`src/rtl/uart_rx.sv`:
```
// UART receiver: 2-flop input synchronizer, start-bit validation at half a bit,
// mid-bit data sampling, stop-bit check, and a level/ack handshake with overrun.
module uart_rx #(
  parameter int unsigned BITS         = 8,
  parameter int unsigned CLKS_PER_BIT = 17
) (
  input  logic            clk,
  input  logic            rst,
  input  logic            rx,
  input  logic            data_ack,
  output logic [BITS-1:0] data,
  output logic            data_ready,
  output logic            frame_err,
  output logic            overrun
);

  localparam int unsigned HALF  = CLKS_PER_BIT / 2;
  localparam int unsigned CNT_W = $clog2(CLKS_PER_BIT);
  localparam int unsigned IDX_W = $clog2(BITS + 1);

  localparam logic [CNT_W-1:0] CNT_HALF_LAST = CNT_W'(HALF - 1);
  localparam logic [CNT_W-1:0] CNT_BIT_LAST  = CNT_W'(CLKS_PER_BIT - 1);
  localparam logic [IDX_W-1:0] IDX_LAST      = IDX_W'(BITS - 1);

  typedef enum logic [4:0] {
    S_IDLE  = 5'b00001,
    S_START = 5'b00010,
    S_DATA  = 5'b00100,
    S_STOP  = 5'b01000,
    S_BREAK = 5'b10000
  } state_e;

  state_e            state_q, state_d;
  logic              sync1_q, sync1_d;
  logic              rx_s_q, rx_s_d;
  logic [CNT_W-1:0]  cnt_q, cnt_d;
  logic [IDX_W-1:0]  idx_q, idx_d;
  logic [BITS-1:0]   shift_q, shift_d;
  logic [BITS-1:0]   data_q, data_d;
  logic              ready_q, ready_d;
  logic              ferr_q, ferr_d;
  logic              ovr_q, ovr_d;

  // Next-state logic: synchronizer, frame sequencing and consumer handshake
  always_comb begin
    sync1_d = rx;
    rx_s_d  = sync1_q;
    state_d = state_q;
    cnt_d   = cnt_q;
    idx_d   = idx_q;
    shift_d = shift_q;
    data_d  = data_q;
    ready_d = ready_q;
    ferr_d  = 1'b0;
    ovr_d   = ovr_q;

    // Ack only has an effect while a word is pending
    if (data_ack && ready_q) begin
      ready_d = 1'b0;
      ovr_d   = 1'b0;
    end

    case (state_q)
      S_IDLE: begin
        cnt_d = '0;
        if (!rx_s_q) begin
          state_d = S_START;
        end
      end

      S_START: begin
        if (cnt_q == CNT_HALF_LAST) begin
          cnt_d = '0;
          idx_d = '0;
          // A line that is high again at mid start bit was a glitch
          state_d = rx_s_q ? S_IDLE : S_DATA;
        end else begin
          cnt_d = cnt_q + CNT_W'(1);
        end
      end

      S_DATA: begin
        if (cnt_q == CNT_BIT_LAST) begin
          cnt_d   = '0;
          // LSB arrives first, so shifting right lands it in bit 0
          shift_d = {rx_s_q, shift_q[BITS-1:1]};
          idx_d   = idx_q + IDX_W'(1);
          if (idx_q == IDX_LAST) begin
            state_d = S_STOP;
          end
        end else begin
          cnt_d = cnt_q + CNT_W'(1);
        end
      end

      S_STOP: begin
        if (cnt_q == CNT_BIT_LAST) begin
          cnt_d = '0;
          if (rx_s_q) begin
            data_d  = shift_q;
            ready_d = 1'b1;
            // A completion coinciding with ack is not an overrun
            ovr_d   = ovr_d | (ready_q & ~data_ack);
            state_d = S_IDLE;
          end else begin
            ferr_d  = 1'b1;
            state_d = S_BREAK;
          end
        end else begin
          cnt_d = cnt_q + CNT_W'(1);
        end
      end

      S_BREAK: begin
        cnt_d = '0;
        // Hold off until the line returns high so a break is not read as starts
        if (rx_s_q) begin
          state_d = S_IDLE;
        end
      end

      default: begin
        cnt_d   = '0;
        state_d = S_IDLE;
      end
    endcase
  end

  // State and output registers with synchronous reset
  always_ff @(posedge clk) begin
    if (rst) begin
      sync1_q <= 1'b1;
      rx_s_q  <= 1'b1;
      state_q <= S_IDLE;
      cnt_q   <= '0;
      idx_q   <= '0;
      shift_q <= '0;
      data_q  <= '0;
      ready_q <= 1'b0;
      ferr_q  <= 1'b0;
      ovr_q   <= 1'b0;
    end else begin
      sync1_q <= sync1_d;
      rx_s_q  <= rx_s_d;
      state_q <= state_d;
      cnt_q   <= cnt_d;
      idx_q   <= idx_d;
      shift_q <= shift_d;
      data_q  <= data_d;
      ready_q <= ready_d;
      ferr_q  <= ferr_d;
      ovr_q   <= ovr_d;
    end
  end

  assign data       = data_q;
  assign data_ready = ready_q;
  assign frame_err  = ferr_q;
  assign overrun    = ovr_q;

endmodule
```
`config.mk`:
```
export PLATFORM = ihp-sg13g2
export DESIGN_NAME = uart_rx
export DESIGN_NICKNAME = d
export VERILOG_FILES = /design/src/rtl/uart_rx.sv
export SDC_FILE = /design/constraint.sdc
export NUM_CORES = 1
export LEC_CHECK = 0
export ABC_AREA = 1
export BUFFER_PORTS_ARGS = -buffer_cell sg13g2_buf_2
export CAP_MARGIN = 20
export CORE_UTILIZATION = 45
export CTS_BUF_LIST = sg13g2_buf_8
export DETAILED_ROUTE_END_ITERATION = 12
export PLACE_DENSITY_LB_ADDON = 0.12
export SETUP_SLACK_MARGIN = 0.02
export SYNTH_ARGS = -nofsm -noshare
export SYNTH_HDL_FRONTEND = slang
export SYNTH_SLANG_ARGS = --single-unit
```
`constraint.sdc`:
```
create_clock -name clk -period 2.4 [get_ports clk]
set_clock_uncertainty 0.1 [all_clocks]
set_input_delay 0.48 -clock clk [delete_from_list [all_inputs] [get_ports clk]]
set_output_delay 0.48 -clock clk [all_outputs]
set_load 0.02 [all_outputs]
```
==> run summary, run 1 <==
TritonCTS built the clock tree. The area of the core is about 6500 µm². The initial utilization of the core area, before any placement, comes to 0.470. Setup repair after global routing left no endpoint under its margin. After synthesis, the netlist uses 24 different library cells. The post-synthesis instance area is slightly above 3000 µm². The worst max-slew margin expressed relative to the limit came out at 0.865. In the finished design, the share of the clock period the worst path needs comes to 0.611.

The initial antenna violation count is 0. The largest fanout on the critical path is 8. Counting stages on the worst path, the most repeated cell is buf_1.

The diode insertion count for antenna repair came out at 0. The horizontal die dimension came out at ~120 µm. The routed wirelength normalized by instance count is 18.0 µm. The die is around 120 µm tall. The critical path is of the flop to flop type. Counting every sink on the clock net gives 35.

The total via count after detailed routing came out at around 1300. The final number of hold-violating endpoints is 0. In the layout the commonest cells are 35 x dfrbpq_1, 35 x tiehi, 27 x inv_1, 27 x nand2_1, 25 x a21oi_1. The power density over the cells came out at between 400 and 500 nW/µm². The largest stage delay on the critical path came out at 290 ps. Setup violations remaining at the end of the flow were counted as 0. The critical path launch point type is a flop. Clock-pin slew was measured on the worst setup and hold paths at 30 ps. The critical path goes through nor2_1, nand3_1, nor2_2, buf_1, buf_1, o21ai_1, a21oi_1.

The final core utilization came out at 0.563. The cell count after synthesis came out at slightly below 200. The count of unresolved DRC violations after routing is 0. The data arrival time of the critical path is between 1000 and 1500 ps. The longest clock path from root to sink contains 2 buffers. The actual transition at the worst max-transition pin is roughly 340 ps. The H-tree was split into 3 levels. The first global-routing pass estimated approximately 8 mm of wire. The DRC marker count from the first detailed-route iteration is 31. The count of nets left with antenna violations after detail routing came out at 0. In the final layout, the share of cells above drive strength 1 is 0.155. The combined global-route utilization of all metal layers came out at 0.0524. The maximum number of pins on one net before global-route repair is 9.

The Yosys warning count came out at 1. The run finished with clean final reports. The path class of the tightest hold or removal check is flop to flop.

The element type at the critical path end is a flop. The count of input and output buffers is 14. The die outline area is approximately 14000 µm². The sum of negative setup slack came out at 0 ps. The detailed placement HPWL is about 3.5 mm. The number of tap instances is 0. The mean area per synthesized cell came out at roughly 16 µm². The total of cells resized after clock tree synthesis is 0. The number of buffers created by CTS is 9. Global routing finished with a remaining overflow of 0. Of the synthesized area, sequential elements account for 0.560. The detail-routed via count per cell is roughly 5.1. The fmax is between 600 and 700 MHz. For this design, the CTS-stage hold fixing added 0 buffers. The static leakage came out at 0.193 µW. The number of buffers added for setup after CTS came out at 0. The register bit count reported by yosys is 35. The critical path data required time is roughly 2400 ps.

The number of global-route vias before repair is between 1000 and 1500. The last weighted congestion value of the routability-driven placer is 0.468. The number of max-fanout violations in the final report came out at 0.

Clock tree synthesis selected as its root buffer the cell buf_8. The number of max-slew violations in the final report is 0. The floorplan has 21 rows. The reported max-cap violation count came out at 0. The slowest stage of the critical path is the nand3_1 cell. The growth of design area from synthesis to finish is 19.7%.

The I/O pin count came out at 15. In the final design database the tool counted about 260 nets. The overall routed net length is roughly 4.6 mm. The time the worst path needs with I/O delays and setup is approximately 1500 ps.

The clock reaches the later pin of the worst-skew pair after approximately 170 ps. The total iterations of the first detailed-routing run came out at 4. The maximum vdd ir drop came out at slightly above 2 mV.
==> logic make-up after synthesis <==
logic type / Yosys count / share of synthesized area
buffers and inverters: 30 / 0.0658
XOR/XNOR: 1 / 0.00474
other: 1 / 0.00237
AND/OR/NAND/NOR: 79 / 0.222
AO/OA/AOI/OAI: 48 / 0.145
flip-flops: 35 / 0.560
==> report_power, final <==
group | total [µW] | internal [µW] | switching (µW)
registers | 842 | 829 | 12.9
logic | 224 | 88.1 | 136
clock network | 444 | 281 | 163
total | 1510 | 1200 | 311
==> cell type report <==
class | count | area, µm²
Fill cell | 367 | 2850
Sequential cell | 35 | 1710
Multi-Input combinational cell | 128 | 1140
Tie cell | 35 | 254
Clock buffer | 9 | 212
Timing Repair Buffer | 20 | 171
Inverter | 26 | 149
Clock inverter | 5 | 27.2
==> flip-flops by register name, summed over array words and instances, names as in the netlist <==
name / count
data: 8
shift_q: 8
cnt_q: 5
state_q: 5
idx_q: 4
data_ready: 1
frame_err: 1
overrun: 1
rx_s_d: 1
rx_s_q: 1
==> worst max-delay path: cells and delay by family, from the launching register on <==
kind / cells / cell delay (ps)
AOI/OAI and AO/OA: 2 / 160
DFF: 1 / 180
and+or+nand+nor: 3 / 550
buffers and inverters: 2 / 360
==> synthesized netlist by cell type <==
cell type / instances / area (µm²)
nand2_2: 3 / 32.7
nor4_1: 1 / 10.9
nor3_2: 3 / 49.0
nor3_1: 3 / 27.2
a21o_1: 1 / 12.7
a21oi_1: 25 / 227
xnor2_1: 1 / 14.5
dfrbpq_1: 35 / 1710
nor2b_1: 6 / 54.4
nor2_2: 4 / 43.5
inv_1: 22 / 120
inv_2: 4 / 29.0
buf_1: 2 / 14.5
buf_8: 1 / 23.6
o21ai_1: 21 / 191
nor2_1: 17 / 123
buf_4: 1 / 14.5
and2_1: 2 / 18.1
nor2b_2: 2 / 25.4
nand3_1: 7 / 63.5
a21oi_2: 1 / 14.5
tiehi: 1 / 7.26
nand2b_1: 4 / 36.3
nand2_1: 27 / 196
==> metrics by stage <==
stage	setup WS (ps)	total power, µW	cells	hold WS, ps	cell area [µm²]
2_1_floorplan	1310	1020	228	144	3310
3_3_place_gp	908	1060	244	154	3430
3_5_place_dp	904	1070	244	157	3430
4_1_cts	934	1520	258	164	3670
5_1_grt	784	1580	258	176	3670
6_report	933	1510	258	162	3670
==> routing by layer <==
layer,vias up,part of all wire,wire [µm],track usage
Metal5,-,0,0,0
Metal1,750,-,-,-
Metal4,0,0.017,80,0
Metal3,14,0.44,2020,0.0839
Metal2,543,0.55,2530,0.132
==> path summary, 6_finish.rpt <==
path	to	startpoint	slack (ps)	depth (start not counted)
worst max-delay path	shift_q[2]	cnt_q[0]	930	7
worst min register to register	cnt_q[0]	cnt_q[0]	160	1
worst min-delay path	cnt_q[0]	cnt_q[0]	160	1
worst max register to register	shift_q[2]	cnt_q[0]	930	7
Power figures use the tool's default switching activity.
==> run 2, diff against run 1 <==
==> constraint.sdc (replaced) <==
create_clock -name clk -period 1.2 [get_ports clk]
set_clock_uncertainty 0.1 [all_clocks]
set_input_delay 0.24 -clock clk [delete_from_list [all_inputs] [get_ports clk]]
set_output_delay 0.24 -clock clk [all_outputs]
set_load 0.02 [all_outputs]
==> run 2 against run 1 <==
  * First-iteration DRC count up 84%
  * Count of clock-buffer cells in the layout unchanged
  * Utilization increased by 4.4 points
  * Via count increased by 7.6%
  * Register-to-register slack lost 910 ps
  * Total power is 100% higher
  * Fmax increased by 25%
==> run summary, run 2 (same netlist as run 1, synthesis figures left out) <==
The number of fill cells in the layout came out at 373 (was 367). The element type at the critical path end was a flop (unchanged). The count of nets left with antenna violations after detail routing is 0 (unchanged).

Commonest cells after routing, fill and taps aside: 35 x tiehi, 31 x dfrbpq_1, 26 x inv_1 (was 35 x dfrbpq_1, 35 x tiehi, 27 x inv_1, 27 x nand2_1, 25 x a21oi_1). The clock tree root driver cell is buf_8 (unchanged). The insertion delay of the later-clocked pin in the worst-skew pair was 170 ps (about the same). The initial antenna violation count came out at 0 (unchanged). The number of tap instances came out at 0 (unchanged). The detailed placement HPWL came to 3.56 mm (was 3.50 mm). The growth of design area from synthesis to finish came out at 29.1% (was 19.7%). The data arrival time of the critical path is 1110 ps (was 1410 ps). The die outline area is 13800 µm² (unchanged).

The smallest hold slack is 129 ps (was 162 ps). The startpoint of the worst register-to-register path is cnt_q[0] (unchanged). The overall routed net length is 4.78 mm (was 4.63 mm). The number of max-slew violations in the final report is 0 (unchanged). The starting utilization of the core area came out at 0.470 (unchanged). The first-pass GRT wire length came out at 7.81 mm (was 7.90 mm). The actual transition at the worst max-transition pin is 151 ps (was 339 ps). The last weighted congestion value of the routability-driven placer came out at 0.464 (was 0.468). The height of the die came to 118 µm (unchanged). The horizontal die dimension was 118 µm (unchanged).

The count of unresolved DRC violations after routing came out at 0 (unchanged). The sum of negative setup slack is 0 ps (unchanged). The share of layout cells above drive strength 1 is 0.226 (was 0.155). The total via count after detailed routing was 1406 (was 1307). The count of placed standard cells including taps is 257 (was 244).

The routed wirelength normalized by instance count came out at 16.9 µm (was 18.0 µm). The DRC marker count from the first detailed-route iteration came to 57 (was 31). The static leakage is 0.177 µW (was 0.193 µW). The minimum setup slack among reg-to-reg paths is 30 ps (was 930 ps). The power density over the cells came out at 769 nW/µm² (was 411 nW/µm²). The post-place setup slack is -30.2 ps (was 904 ps). The final worst setup slack was 27.3 ps (was 933 ps). The number of max-fanout violations in the final report is 0 (unchanged).

The time the worst path needs with I/O delays and setup is 1170 ps (was 1470 ps). The number of global-route vias before repair came out at 1418 (was 1406). The type of the worst setup path is flop to flop (unchanged). The largest fanout on the critical path came out at 5 (was 8). The number of instances on the worst hold path is 2 (was 1). The clock tree from TritonCTS is built (unchanged). The worst max-slew margin expressed relative to the limit is 0.940 (was 0.865). Outcome: finished, final reports clean (unchanged). The count of input and output buffers came out at 14 (unchanged). The critical path data required time was 1140 ps (was 2350 ps). Unrepaired setup endpoints after global routing: true (was false). The worst setup path startpoint is cnt_q[0] (unchanged). The setup violation total in the final timing report is 0 (unchanged). The site row count is 21 (unchanged). The I/O pin count is 15 (unchanged). The maximum buffer depth of the clock tree came out at 2 (unchanged). The clock sink count came to 35 (unchanged). The area of the core was 6520 µm² (unchanged). The final number of hold-violating endpoints was 0 (unchanged). The end of the worst register-to-register path is state_q[3] (was shift_q[2]). The most common library cell in the layout ignoring fill and taps is tiehi.

The detail-routed via count per cell came to 4.97 (was 5.07). The maximum number of pins on one net before global-route repair came out at 9 (unchanged). The number of levels in the clock H-tree is 3 (unchanged). The clock transition at the registers of the reported paths is 30 ps (about the same).

The logic depth of the worst register-to-register path came to 8 (was 7). The path type of the worst min-delay path is input port to flop (was flop to flop). The final-stage net count came to 284 (was 259). The combined global-route utilization of all metal layers came out at 0.0516 (was 0.0524).

The global route total overflow is 0 (unchanged). The final critical-path share of the clock period came out at 0.977 (was 0.611). The hold-fix buffer count after cts is 0 (unchanged). The critical path launch point type is a flop (unchanged).

The endpoint of the worst setup timing path is state_q[3] (was shift_q[2]). The fmax came out at 853 MHz (was 682 MHz). The total iterations of the first detailed-routing run is 4 (unchanged). The reported max-cap violation count is 0 (unchanged).

The filler-free cell count of the finished design was 283 (was 258). The maximum vdd ir drop is 8.04 mV (was 2.08 mV). The diode insertion count for antenna repair is 0 (unchanged).

The number of buffers created by CTS came to 9 (unchanged).
[run 2: cell count changes in the layout (fill, tap and decap cells not counted), moves of 3 or more]
cell,change
nor2_1,-3
a21oi_1,-3
dfrbpq_2,+4
buf_2,+6
nor2_2,+3
a21oi_2,+3
dfrbpq_1,-4
buf_1,+15
[run 2: what timing repair did]
action                     4_1_cts  5_1_grt
setup buffers                    2       10
setup endpoints to repair        6       31
pin swaps                        2        9
gates resized for setup          2       20
[run 2: final cells by class]
cell class | count | area (µm²) | share of cell area
clock buffers | 9 | 212 | 0.0537
flip-flops and latches | 35 | 1720 | 0.436
inverters | 26 | 151 | 0.0381
multi-input cells | 128 | 1180 | 0.298
clock inverters | 5 | 27.2 | 0.00688
repair buffers | 45 | 410 | 0.104
tie cells | 35 | 254 | 0.0642
[run 2: worst min path at each step]
| stage | startpoint | end | slack [ps] |
|---|---|---|---|
| after CTS | rx | rx_s_d | 120 |
| after global placement | rx_s_d | rx_s_q | 160 |
| after global routing | rx | rx_s_d | 120 |
| after floorplan | cnt_q[0] | cnt_q[0] | 140 |
| after detailed placement | cnt_q[0] | cnt_q[0] | 160 |
| final | rx | rx_s_d | 130 |
[run 2: where the power goes]
part	switching [µW]	internal, µW
clock	326	562
sequential	25.3	1660
combinational	271	196
total	622	2420
[run 2: routing by layer]
layer	routed length [µm]	track usage	up-vias
Metal3	2030	0.0815	17
Metal1	-	-	790
Metal4	55	0	0
Metal5	0	0	-
Metal2	2700	0.131	599
[run 2: per-stage QoR]
stage          power, µW  instance area (µm²)  utilization
4_1_cts             3040                 3800        0.583
3_3_place_gp        2130                 3530        0.542
5_1_grt             3190                 3950        0.607
2_1_floorplan       2050                 3310            -
3_5_place_dp        2130                 3530        0.542
6_report            3040                 3950        0.607
[run 2: critical path, cell delays in order, from the launching register on]
cell and delay (ps):
dfrbpq_2 190, nor2_2 70, nand3_1 90, buf_2 110, buf_1 80, nor2_2 130
buf_2 130, nand2_1 60, a21oi_2 80
==> run 3, diff against run 2 <==
--- a/config.mk
+++ b/config.mk
@@ -9,7 +9,7 @@
 export BUFFER_PORTS_ARGS = -buffer_cell sg13g2_buf_2
 export CAP_MARGIN = 20
 export CORE_UTILIZATION = 45
-export CTS_BUF_LIST = sg13g2_buf_8
+export CTS_BUF_LIST = sg13g2_buf_4 sg13g2_buf_8
 export DETAILED_ROUTE_END_ITERATION = 12
 export PLACE_DENSITY_LB_ADDON = 0.12
 export SETUP_SLACK_MARGIN = 0.02
==> constraint.sdc (replaced) <==
create_clock -name clk -period 1.05 [get_ports clk]
set_clock_uncertainty 0.1 [all_clocks]
set_input_delay 0.21 -clock clk [delete_from_list [all_inputs] [get_ports clk]]
set_output_delay 0.21 -clock clk [all_outputs]
set_load 0.02 [all_outputs]
==> run 3 against run 2 <==
  * The flow now finishes with violations (setup timing)
  * Sequential power rose by 14%
  * Design area rose by 6.4%
  * Clock power fell by 26%
  * Worst setup slack got worse by 140 ps
  * Register-to-register slack got worse by 140 ps
  * Routed wire length rose by 10%
==> run summary, run 3 (same netlist as run 1, synthesis figures left out) <==
The startpoint of the worst register-to-register path is state_q[3] (was cnt_q[0]). The final worst setup slack is -112 ps (was 27.3 ps). The total iterations of the first detailed-routing run came out at 4 (unchanged). The worst max-slew margin expressed relative to the limit is 0.924 (was 0.940). The routed wirelength normalized by instance count is 16.6 µm (was 16.9 µm).

The count of unresolved DRC violations after routing is 0 (unchanged). The number of levels in the clock H-tree came out at 3 (unchanged). The DRC marker count from the first detailed-route iteration is 59 (was 57).

The critical path data required time was 1060 ps (was 1140 ps). The clock tree from TritonCTS is built (unchanged). The combined global-route utilization of all metal layers came out at 0.0553 (was 0.0516). The minimum setup slack among reg-to-reg paths is -110 ps (was 30 ps). The data arrival time of the critical path is 1170 ps (was 1110 ps). The number of tap instances came out at 0 (unchanged). The growth of design area from synthesis to finish was 37.4% (was 29.1%). The number of instances on the worst hold path is 2 (unchanged).

The maximum buffer depth of the clock tree is 2 (unchanged). The sum of negative setup slack is -2160 ps (was 0 ps). The I/O pin count came to 15 (unchanged). The number of max-fanout violations in the final report came out at 0 (unchanged). The detailed placement HPWL is 3.84 mm (was 3.56 mm). The count of input and output buffers came out at 14 (unchanged).

The global route total overflow is 0 (unchanged). The setup violation total in the final timing report came out at 32 (was 0). The capture endpoint of the worst hold path is rx_s_d (unchanged). The hold-fix buffer count after cts is 0 (unchanged). The sum of routed wire segments on Metal2 is 2.91 mm (was 2.70 mm).

The share of layout cells above drive strength 1 is 0.256 (was 0.226). The last weighted congestion value of the routability-driven placer came out at 0.473 (was 0.464). The total via count after detailed routing is 1541 (was 1406). The total Metal3 wirelength after detailed routing came out at 2.19 mm (was 2.03 mm).

The clock tree root driver cell is buf_4 (was buf_8). The clock transition at the registers of the reported paths came to 40 ps (was 30 ps). Outcome: finished, violations left (was finished, final reports clean). The detail-routed via count per cell came out at 4.86 (was 4.97). The first-pass GRT wire length was 8.49 mm (was 7.81 mm). The placed standard-cell area is 3820 µm² (was 3530 µm²). The routed wire length on Metal4 came out at 166 µm (was 55 µm). The clock sink count came to 35 (unchanged). The site row count is 21 (unchanged). The power density over the cells is 775 nW/µm² (was 769 nW/µm²). The insertion delay of the later-clocked pin in the worst-skew pair came out at 220 ps (was 170 ps). The maximum vdd ir drop came out at 5.67 mV (was 8.04 mV). The number of buffers created by CTS is 9 (unchanged). The end of the worst register-to-register path is idx_q[2] (was state_q[3]). The largest fanout on the critical path came out at 5 (unchanged). The checks that failed: setup timing. The final critical-path share of the clock period is 1.11 (was 0.977). The static leakage is 0.161 µW (was 0.177 µW). The die outline area came out at 13800 µm² (unchanged).

The maximum number of pins on one net before global-route repair came out at 9 (unchanged). The reported max-cap violation count is 0 (unchanged). The number of global-route vias before repair came out at 1564 (was 1418). The smallest hold slack is 50.1 ps (was 129 ps). The fmax was 860 MHz (was 853 MHz).

The critical path launch point type is a flop (unchanged). The start point of the worst min-delay path is rx (unchanged). Unrepaired setup endpoints after global routing: true (unchanged). Commonest cells after routing, fill and taps aside: 53 x buf_1, 35 x tiehi, 30 x dfrbpq_1 (was 35 x tiehi, 31 x dfrbpq_1, 26 x inv_1). The height of the die came out at 118 µm (unchanged). The number of max-slew violations in the final report came out at 0 (unchanged). The final-stage net count is 318 (was 284). The final number of hold-violating endpoints came out at 0 (unchanged). The uppermost layer routed is Metal4 (unchanged). The diode insertion count for antenna repair was 0 (unchanged). The count of nets left with antenna violations after detail routing is 0 (unchanged). The logic depth of the worst register-to-register path came out at 9 (was 8). The area of all placed cells without fillers came out at 4210 µm² (was 3950 µm²). The time the worst path needs with I/O delays and setup came out at 1160 ps (was 1170 ps). The actual transition at the worst max-transition pin came out at 191 ps (was 151 ps). The starting utilization of the core area is 0.470 (unchanged). The path type of the worst min-delay path was input port to flop (unchanged). The horizontal die dimension was 118 µm (unchanged).

The type of the worst setup path is flop to flop (unchanged). The most common library cell in the layout ignoring fill and taps was buf_1 (was tiehi). The overall routed net length is 5.27 mm (was 4.78 mm). The area of the core is 6520 µm² (unchanged). The element type at the critical path end is a flop (unchanged). The initial antenna violation count came out at 0 (unchanged).
run 3: cell count changes in the layout (fill, tap and decap cells not counted), moves of 3 or more:
cell	change
buf_8	-8
nor3_1	-3
buf_4	+9
nor3_2	+3
nand2_1	-7
buf_1	+32
nand2_2	+7
run 3: critical path, stage by stage, from the launching register on:
cell,delay (ps)
dfrbpq_1,180
buf_2,80
nor2_2,50
nor2b_2,160
buf_1,110
nor2_1,50
nor2_2,110
buf_1,100
a21oi_2,50
nor2_1,50
run 3: layout make-up:
class	instances	area (µm²)
Sequential cell	35	1720
Timing Repair Buffer	79	675
Tie cell	35	254
Clock buffer	9	131
Multi-Input combinational cell	128	1240
Fill cell	361	2310
Clock inverter	5	27.2
Inverter	26	152
run 3: worst max path at each step:
stage                     from        to  slack (ps)  depth (start not counted)
floorplan           state_q[0]  idx_q[3]          -7                          8
global placement    state_q[3]  idx_q[1]        -130                          7
detailed placement  state_q[2]  idx_q[1]        -130                          9
CTS                 state_q[3]  idx_q[1]        -110                         10
global route        state_q[3]  idx_q[1]        -200                         10
finish              state_q[3]  idx_q[2]        -110                          9
run 3: through the flow:
stage                     total power [µW]  worst slack [ps]  std cells  utilization
final                                 3260              -112        317        0.646
after global routing                  3430              -201        317        0.646
after CTS                             3240              -107        314        0.632
after detailed placement              2540              -127        290        0.586
after global placement                2540              -127        290        0.586
after floorplan                       2350             -6.73        228            -
run 3: what timing repair did:
action	CTS	global route
gates resized for setup	17	16
pin swaps	9	7
endpoints found under the hold margin	0	0
setup endpoints to repair	32	33
setup buffers	10	3
run 3: metal layers:
metal,GRT usage,vias up
Metal2,0.144,652
Metal4,0,0
Metal3,0.0849,26
Metal5,0,-
Metal1,-,863
run 3: where the power goes:
part | switching, µW | internal (µW)
sequential | 24.9 | 1900
combinational | 370 | 316
clock | 324 | 328
total | 719 | 2540
